File: src/rtl/am2909_seq_ctl.sv
// Next-address control for cascaded Am2909 slices: decodes the microinstruction
// sequence field into sequencer controls and tracks loop-counter and stack depth.
module am2909_seq_ctl #(
    parameter int CNT_W       = 8,
    parameter int STACK_DEPTH = 4
) (
    input  logic             CP,
    input  logic             RST,
    input  logic [3:0]       I,
    input  logic             CCEN,
    input  logic             CC,
    input  logic [CNT_W-1:0] CNT_D,
    output logic [1:0]       S,
    output logic             FE,
    output logic             PUP,
    output logic             ZERO,
    output logic             RE,
    output logic             OE,
    output logic             CNT_ZERO,
    output logic             FULL,
    output logic             EMPTY,
    output logic             OVF,
    output logic             UNF
);
    localparam int DW = $clog2(STACK_DEPTH + 1);
    localparam logic [DW-1:0] DMAX = DW'(STACK_DEPTH);

    localparam logic [1:0] SRC_UPC = 2'b00;
    localparam logic [1:0] SRC_AR  = 2'b01;
    localparam logic [1:0] SRC_STK = 2'b10;
    localparam logic [1:0] SRC_D   = 2'b11;

    logic [CNT_W-1:0] cnt_q, cnt_d;
    logic [DW-1:0]    depth_q, depth_d;
    logic             ovf_q, ovf_d, unf_q, unf_d;

    logic       pass, cnt_nz;
    logic       push, pop, load, dec, clr;
    logic [1:0] s_dec;
    logic       zero_dec, re_dec;

    assign pass     = ~CCEN | CC;
    assign cnt_nz   = |cnt_q;
    assign CNT_ZERO = ~cnt_nz;
    assign FULL     = (depth_q == DMAX);
    assign EMPTY    = (depth_q == '0);
    assign OVF      = ovf_q;
    assign UNF      = unf_q;
    assign OE       = 1'b0;

    always_comb begin
        s_dec    = SRC_UPC;
        zero_dec = 1'b1;
        re_dec   = 1'b1;
        push     = 1'b0;
        pop      = 1'b0;
        load     = 1'b0;
        dec      = 1'b0;
        clr      = 1'b0;
        unique case (I)
            4'd0:  begin zero_dec = 1'b0; clr = 1'b1; end
            4'd2:  s_dec = SRC_D;
            4'd3:  if (pass) s_dec = SRC_D;
            4'd4:  if (pass) begin s_dec = SRC_D; push = 1'b1; end
            4'd5:  if (pass) begin s_dec = SRC_STK; pop = 1'b1; end
            4'd6:  load = 1'b1;
            4'd7:  if (cnt_nz) begin s_dec = SRC_D; dec = 1'b1; end
            4'd8:  begin push = 1'b1; load = pass; end
            4'd9:  if (cnt_nz) begin s_dec = SRC_STK; dec = 1'b1; end
                   else pop = 1'b1;
            4'd10: re_dec = 1'b0;
            4'd11: if (pass) s_dec = SRC_AR;
            default: ;
        endcase
    end

    // A pop at EMPTY keeps FE high so the sequencer's stack pointer is not disturbed.
    always_comb begin
        S    = s_dec;
        FE   = ~(push | (pop & ~EMPTY));
        PUP  = push;
        ZERO = zero_dec;
        RE   = re_dec;
        if (RST) begin
            S    = SRC_UPC;
            FE   = 1'b1;
            PUP  = 1'b0;
            ZERO = 1'b0;
            RE   = 1'b1;
        end
    end

    always_comb begin
        cnt_d   = cnt_q;
        depth_d = depth_q;
        ovf_d   = ovf_q;
        unf_d   = unf_q;
        if (load)     cnt_d = CNT_D;
        else if (dec) cnt_d = cnt_q - 1'b1;
        if (clr) depth_d = '0;
        else if (push) begin
            if (FULL) ovf_d = 1'b1;
            else      depth_d = depth_q + 1'b1;
        end else if (pop) begin
            if (EMPTY) unf_d = 1'b1;
            else       depth_d = depth_q - 1'b1;
        end
    end

    always_ff @(posedge CP or posedge RST) begin
        if (RST) begin
            cnt_q   <= '0;
            depth_q <= '0;
            ovf_q   <= 1'b0;
            unf_q   <= 1'b0;
        end else begin
            cnt_q   <= cnt_d;
            depth_q <= depth_d;
            ovf_q   <= ovf_d;
            unf_q   <= unf_d;
        end
    end
endmodule

File: config.mk
export PLATFORM = asap7
export DESIGN_NAME = am2909_seq_ctl
export DESIGN_NICKNAME = d
export VERILOG_FILES = /design/src/rtl/am2909_seq_ctl.sv
export SDC_FILE = /design/constraint.sdc
export NUM_CORES = 1
export LEC_CHECK = 0
export BUFFER_PORTS_ARGS = -buffer_cell BUFx4_ASAP7_75t_R
export CAP_MARGIN = 20
export CORE_UTILIZATION = 25
export CORNER = TC
export CTS_CLUSTER_DIAMETER = 40
export DETAILED_ROUTE_END_ITERATION = 6
export PLACE_DENSITY = 0.5
export SYNTH_ARGS = -nofsm -noshare
export SYNTH_HDL_FRONTEND = slang
export SYNTH_SLANG_ARGS = --single-unit
export TNS_END_PERCENT = 5
File: constraint.sdc
# times in ps, capacitances in fF
create_clock -name CP -period 300 [get_ports CP]
set_input_delay 60 -clock CP [delete_from_list [all_inputs] [get_ports CP]]
set_output_delay 60 -clock CP [all_outputs]
set_load 5 [all_outputs]
==> results of run 1 <==
state kept, by name (all words and copies together) (netlist names):
name	flops
depth_q	3
cnt_q	8
UNF	1
OVF	1
layout by cell type (no fill, tap or decap), types with 3 or more instances in the layout:
master                   synthesis  final
AO21x1_ASAP7_75t_R              11     11
BUFx6f_ASAP7_75t_R               0      3
AND2x2_ASAP7_75t_R              13     13
AND4x2_ASAP7_75t_R               4      5
DFFASRHQNx1_ASAP7_75t_R         13     13
TIEHIx1_ASAP7_75t_R              1     13
INVx1_ASAP7_75t_R               11      9
NOR2x1_ASAP7_75t_R               3      3
INVx2_ASAP7_75t_R                2      3
AND3x1_ASAP7_75t_R               5      5
OA21x2_ASAP7_75t_R              10     10
OR2x2_ASAP7_75t_R                4      4
OA211x2_ASAP7_75t_R              3      3
XNOR2x2_ASAP7_75t_R              5      5
BUFx4_ASAP7_75t_R                0     23
BUFx3_ASAP7_75t_R                1     31
BUFx2_ASAP7_75t_R                4      4
worst paths after layout:
check	start	end	slack (ps)	cells after the start
max	cnt_q[6]	FE	-27	8
min	RST	cnt_q[6]	36	2
max reg2reg	cnt_q[6]	depth_q[2]	35	9
min reg2reg	UNF	UNF	55	1
max in group asynchronous	RST	depth_q[2]	199	3
min in group CP	CNT_D[0]	cnt_q[0]	42	2
per-stage QoR:
step	util (%)	power, mW	setup slack, ps	hold slack, ps
3_5_place_dp	37.65	0.2580	-14.49	56.91
3_3_place_gp	37.65	0.2565	-10.31	55.77
5_1_grt	39.06	0.3019	-33.97	39.07
6_report	39.06	0.2919	-26.72	36.36
4_1_cts	39.06	0.2928	-27.36	38.32
2_1_floorplan	-	0.2122	2.151	53.71
worst max-delay path, stage by stage, from the launching register on:
cell                     delay, ps
DFFASRHQNx1_ASAP7_75t_R         65
AND4x2_ASAP7_75t_R              45
NAND2x2_ASAP7_75t_R             14
INVx3_ASAP7_75t_R                9
AOI22x1_ASAP7_75t_R             16
NOR2x2_ASAP7_75t_R              15
NOR2x1_ASAP7_75t_R              14
OR2x2_ASAP7_75t_R               26
BUFx6f_ASAP7_75t_R              19
cells by family (layout without fill, tap and decap cells):
kind of cell | Yosys count | in the layout | synth area share (%)
flops | 13 | 13 | 32.94
buf+inv | 20 | 76 | 7.895
compound gates | 34 | 34 | 24.07
other cells | 2 | 14 | 0.5848
simple gates | 38 | 38 | 25.44
xor+xnor | 7 | 7 | 7.700
fa+ha+maj | 1 | 1 | 1.365
routing by layer:
| metal | routed length, um | up-vias | track usage (%) |
|---|---|---|---|
| M4 | 15 | 16 | 0.7592 |
| M3 | 156 | 38 | 8.641 |
| M5 | 19 | 0 | 2.463 |
| M6 | 0 | 0 | 0 |
| M1 | - | 510 | - |
| M2 | 132 | 670 | 9.475 |
| M7 | 0 | - | 0 |
what timing repair did:
action                     CTS  global route
pin swaps                    4             3
setup buffers                4             0
hold buffers                 0             0
gates resized for setup      9             0
setup endpoints to repair    3             5
where the power goes:
group / internal, mW / switching (mW) / total, mW
registers: 0.0771 / 0.0158 / 0.0929
clock network: 0.0135 / 0.0166 / 0.0302
logic: 0.0923 / 0.0766 / 0.169
area by class of cell:
| class | instances | share of cell area (%) |
|---|---|---|
| flip-flops and latches | 13 | 21.76 |
| well taps | 56 | 7.212 |
| multi-input cells | 80 | 39.02 |
| clock buffers | 4 | 1.288 |
| inverters | 15 | 3.735 |
| tie cells | 14 | 2.704 |
| repair buffers | 57 | 24.28 |
==> results by group, run 1 <==
Run status
  • Status: finished with violations
  • Violations in the final reports: negative setup slack

Logic synthesis
  • Post-synthesis cell type with the largest combined area: DFFASRHQNx1_ASAP7_75t_R
  • List of most frequent post-synthesis cells: AND2x2_ASAP7_75t_R, DFFASRHQNx1_ASAP7_75t_R, AO21x1_ASAP7_75t_R, INVx1_ASAP7_75t_R, OA21x2_ASAP7_75t_R
  • Post-synthesis instance area: 14.96 um^2
  • Area share of the largest cell type after synthesis: 32.94%
  • Proportion of synthesized chip area in sequential cells: 32.94%
  • Synth Area per Inst: 0.1301 um^2
  • Async set or reset register ratio after synthesis: 100.0%
  • Count of different cell masters after synthesis: 33
  • Register bit count reported by yosys: 13
  • Most common flop cell mapped by yosys: DFFASRHQNx1_ASAP7_75t_R
  • Total of warnings raised by yosys: 1
  • Biggest area contributors in the synthesized netlist: DFFASRHQNx1_ASAP7_75t_R, AND2x2_ASAP7_75t_R, OA21x2_ASAP7_75t_R
  • Synthesized instance count: 115

Floorplan
  • Initial Util: 25.80%
  • Chip width: 9.735 um
  • Die area: 94.77 um^2
  • Placeable Area: 57.97 um^2
  • Die Y-Extent: 9.735 um
  • Placement Rows: 28
  • I/O Pins: 28

Critical path
  • Required time at the endpoint of the critical path: 240 ps
  • Arrival time at the worst endpoint: 267 ps
  • Type of the setup path with the least slack: flop to output pin
  • Critical path startpoint category: flop
  • Largest fanout on the critical path: 3
  • Endpoint kind of the worst setup timing path: output pin

GRT
  • Largest net degree at the start of global routing: 10
  • First-pass GRT wire length: 544 um
  • Remaining Overflow, GRT: 0
  • Via count of the first global-routing pass: 1,211
  • Global Route Usage Sum: 4.384%

Timing
  • Post-route setup TNS: -47.66 ps
  • Clock Skew: 4.523 ps
  • Setup repair after global routing missed its margin: true
  • Final worst-path setup slack: -26.72 ps
  • Transition time at the pin with the least slew margin: 91.10 ps
  • # setup viols final: 2
  • Max Clk Rate: 3.061 GHz
  • Number of pins with negative max-slew slack in the final report: 0
  • Minimum period implied by the final worst setup slack: 326.7 ps
  • Rel. slew slack: 71.53%
  • Tcrit/Tclk final: 108.9%
  • Number of endpoints with negative hold slack in the final report: 0

Worst hold path
  • Type of the tightest min-delay check: primary input to asynchronous set/reset pin

Power and ir drop
  • Leakage power: 20.23 nW
  • Pwr dens: 12,890 nW/um^2
  • Max VDD drop: 0.001760 V

Cells and area
  • Count of antenna diodes in the layout: 0
  • Area taken by multi-input logic gates: 8.835 um^2
  • Post-Layout Cell Count: 239
  • Sequential cell area in the final layout: 4.928 um^2
  • Fin area: 22.64 um^2
  • Growth of design area from synthesis to finish: 51.37%
  • Proportion of layout cells with a drive suffix above 1: 61.75%
  • Number of nets in the finished design: 201
  • Number of fillers in the final layout: 303

Run
  • Number of violations of the max-capacitance limit: 0

CTS
  • Num CTS Buffers: 3
  • Sink count of the clock tree: 13
  • Clock tree root buffer cell: BUFx2_ASAP7_75t_R
  • Worst skew pair latency: 42 ps
  • Maximum clock insertion buffer count: 2
  • Clk pin slew, worst setup/hold paths: 26 ps
  • Clock tree from TritonCTS: done
  • Number of levels the H-tree was split into: 1

Routing
  • Vias after detailed routing: 1,234
  • Detailed-router iteration count before antenna repair: 2
  • Total Wirelength: 324 um
  • Routed length per placed instance: 1.356 um
  • Routed vias/inst: 5.163
  • Antenna-violating nets left: 0
  • Number of DRC markers in iteration 0: 34
  • Final routed DRC violation total: 0

Placed design
  • Number of placed instances, taps included: 231
  • Placer's final routability congestion estimate: 0.5099
  • Number of buffers inserted by port buffering: 26
  • Total cell area at the placement stage: 21.83 um^2
  • Estimated wirelength of the detail-placed design: 276.1 um
Power figures use the tool's default switching activity.
==> run 2: changes to the inputs <==
PLACE_DENSITY = 0.49   (was 0.5)
clock period = 340 ps   (was 300 ps; I/O delays follow)
==> run 2 against run 1 <==
  * The flow now finishes without violations
  * Sequential cell count is the same
  * Register-to-register slack gained 36 ps
  * Die area unchanged
  * Utilization is 2.3 points lower
  * Largest cell class unchanged
  * Largest power group unchanged
==> results by group, run 2 (synthesis results as in run 1) <==
Worst hold path
  • Type of the tightest min-delay check: primary input to flop

Routing
  • Total Wirelength: 321 um
  • Vias after detailed routing: 1,194
  • Antenna-violating nets left: 0
  • Detailed-router iteration count before antenna repair: 2
  • Final routed DRC violation total: 0
  • Routed length per placed instance: 1.427 um
  • Number of DRC markers in iteration 0: 17
  • Routed vias/inst: 5.307

Critical path
  • Largest stage delay on the critical path: 66 ps
  • Worst reg-to-reg setup slack: 70 ps
  • Type of the setup path with the least slack: flop to output pin
  • Crit path max-delay cell type: DFFASRHQNx1_ASAP7_75t_R
  • Arrival time at the worst endpoint: 270 ps
  • Endpoint kind of the worst setup timing path: output pin
  • Required time at the endpoint of the critical path: 272 ps
  • Cells along the critical path: AND4x2 > NAND2x2 > INVx2 > AOI22x1 > NOR2x2 > NOR2x1 > OR2x2 > BUFx6f
  • Largest fanout on the critical path: 3
  • Critical path startpoint category: flop

Run status
  • Status: complete, no violations

CTS
  • Num CTS Buffers: 3
  • CTS Hold Buffers Added: 0
  • Clk pin slew, worst setup/hold paths: 26 ps
  • Clock tree root buffer cell: BUFx2_ASAP7_75t_R
  • Clock tree from TritonCTS: done
  • Maximum clock insertion buffer count: 2
  • Number of levels the H-tree was split into: 1
  • Sink count of the clock tree: 13
  • Worst skew pair latency: 43 ps

Floorplan
  • Placement Rows: 28
  • Placeable Area: 57.97 um^2
  • Initial Util: 25.80%
  • Die Y-Extent: 9.735 um
  • I/O Pins: 28
  • Die area: 94.77 um^2
  • Chip width: 9.735 um

Cells and area
  • Number of nets in the finished design: 187
  • Number of flip-flops under the largest register name: 8
  • Most common cell after layout, fill and taps aside: BUFx4_ASAP7_75t_R
  • Registers with the most flip-flops: cnt_q x8, depth_q x3
  • Growth of design area from synthesis to finish: 42.40%
  • Most frequent cells in the layout: BUFx4_ASAP7_75t_R, BUFx3_ASAP7_75t_R, DFFASRHQNx1_ASAP7_75t_R, TIEHIx1_ASAP7_75t_R, AND2x2_ASAP7_75t_R
  • Count of antenna diodes in the layout: 0
  • Proportion of layout cells with a drive suffix above 1: 57.40%
  • Final core utilization: 36.75%
  • Largest Register: cnt_q

Placed design
  • Placer's final routability congestion estimate: 0.5243
  • Setup slack after placement: 4.231 ps
  • Estimated wirelength of the detail-placed design: 260.3 um
  • Number of buffers inserted by port buffering: 26

Power and ir drop
  • Leakage power: 18.18 nW
  • Power share of the combinational group: 57.1%
  • Switching share of power: 37.91%
  • Switching power total: 0.09672 mW
  • Pwr dens: 11,980 nW/um^2
  • Relative contribution of sequential cells to total power: 32.4%
  • Int Pwr: 0.1584 mW
  • Max VDD drop: 0.001751 V
  • Part of the total power dissipated in the clock network: 10.5%

Timing
  • Clock Skew: 4.778 ps
  • Final worst-path setup slack: 2.321 ps
  • Tcrit/Tclk final: 99.32%
  • Rel. slew slack: 70.50%
  • Setup repair after global routing missed its margin: true
  • Transition time at the pin with the least slew margin: 94.40 ps
  • Minimum period implied by the final worst setup slack: 337.7 ps
  • # setup viols final: 0
  • Max Clk Rate: 2.961 GHz
  • Number of pins with negative max-slew slack in the final report: 0
  • Number of endpoints with negative hold slack in the final report: 0

GRT
  • Global Route Usage Sum: 4.449%
  • Remaining Overflow, GRT: 0
  • Via count of the first global-routing pass: 1,204
  • First-pass GRT wire length: 539 um
  • Largest net degree at the start of global routing: 12

Run
  • Number of violations of the max-capacitance limit: 0
-- run 2: cell count changes in the layout (fill, tap and decap cells not counted) --
cell and delta:
BUFx3_ASAP7_75t_R -14, BUFx6f_ASAP7_75t_R -2, INVx1_ASAP7_75t_R +2, BUFx4_ASAP7_75t_R +1
BUFx4f_ASAP7_75t_R +1, INVx2_ASAP7_75t_R -1, INVx3_ASAP7_75t_R -1
-- run 2: per-stage QoR --
stage | cells | cell area (um^2) | setup TNS (ps) | power, mW | hold WS (ps)
5_1_grt | 225 | 21.30 | -6.130 | 0.2638 | 48.71
3_3_place_gp | 210 | 19.92 | 0 | 0.2139 | 56.85
3_5_place_dp | 210 | 19.92 | 0 | 0.2154 | 57.72
4_1_cts | 222 | 20.97 | -2.886 | 0.2525 | 49.63
2_1_floorplan | 127 | 15.48 | 0 | 0.1865 | 53.71
6_report | 225 | 21.30 | 0 | 0.2552 | 49.53
-- run 2: area by class of cell --
type                    instances  area [um^2]
fillers                       318        36.67
multi-input cells              80        8.835
flip-flops and latches         13        4.928
repair buffers                 43        4.199
well taps                      56        1.633
inverters                      15       0.8019
tie cells                      14       0.6124
clock buffers                   4       0.2916
-- run 2: worst max-delay path: cells and delay by family, from the launching register on --
kind            cells  cell delay (ps)
buf+inv             2               30
simple gates        5              113
flops               1               66
compound gates      1               17
-- run 2: routing by layer --
metal | up-vias | track usage [%] | routed length [um]
M5 | 0 | 2.551 | 16
M3 | 55 | 8.544 | 159
M6 | 0 | 0 | 0
M1 | 481 | - | -
M4 | 19 | 1.265 | 15
M2 | 639 | 9.381 | 129
M7 | - | 0 | 0
-- run 2: timing repair --
action,4_1_cts,5_1_grt
resized for setup,3,2
endpoints found under the setup margin,2,2
setup buffers,8,3
pin swaps,5,3
-- run 2: final timing paths --
kind	from	depth (start not counted)	to
setup reg to reg	cnt_q[2]	9	depth_q[2]
setup / recovery	cnt_q[2]	8	FE
hold / removal	CNT_D[7]	2	cnt_q[7]
min in group asynchronous	RST	2	cnt_q[5]
max in group asynchronous	RST	3	cnt_q[0]
hold reg to reg	UNF	1	UNF
-- run 2: power by group through the flow --
stage / Combinational [mW] / Sequential (mW) / Clock, mW
floorplan: 0.0997 / 0.0868 / 0
global placement: 0.127 / 0.0865 / 0
detailed placement: 0.129 / 0.0865 / 0
CTS: 0.143 / 0.0822 / 0.0269
global route: 0.153 / 0.0829 / 0.0282
finish: 0.146 / 0.0828 / 0.0267
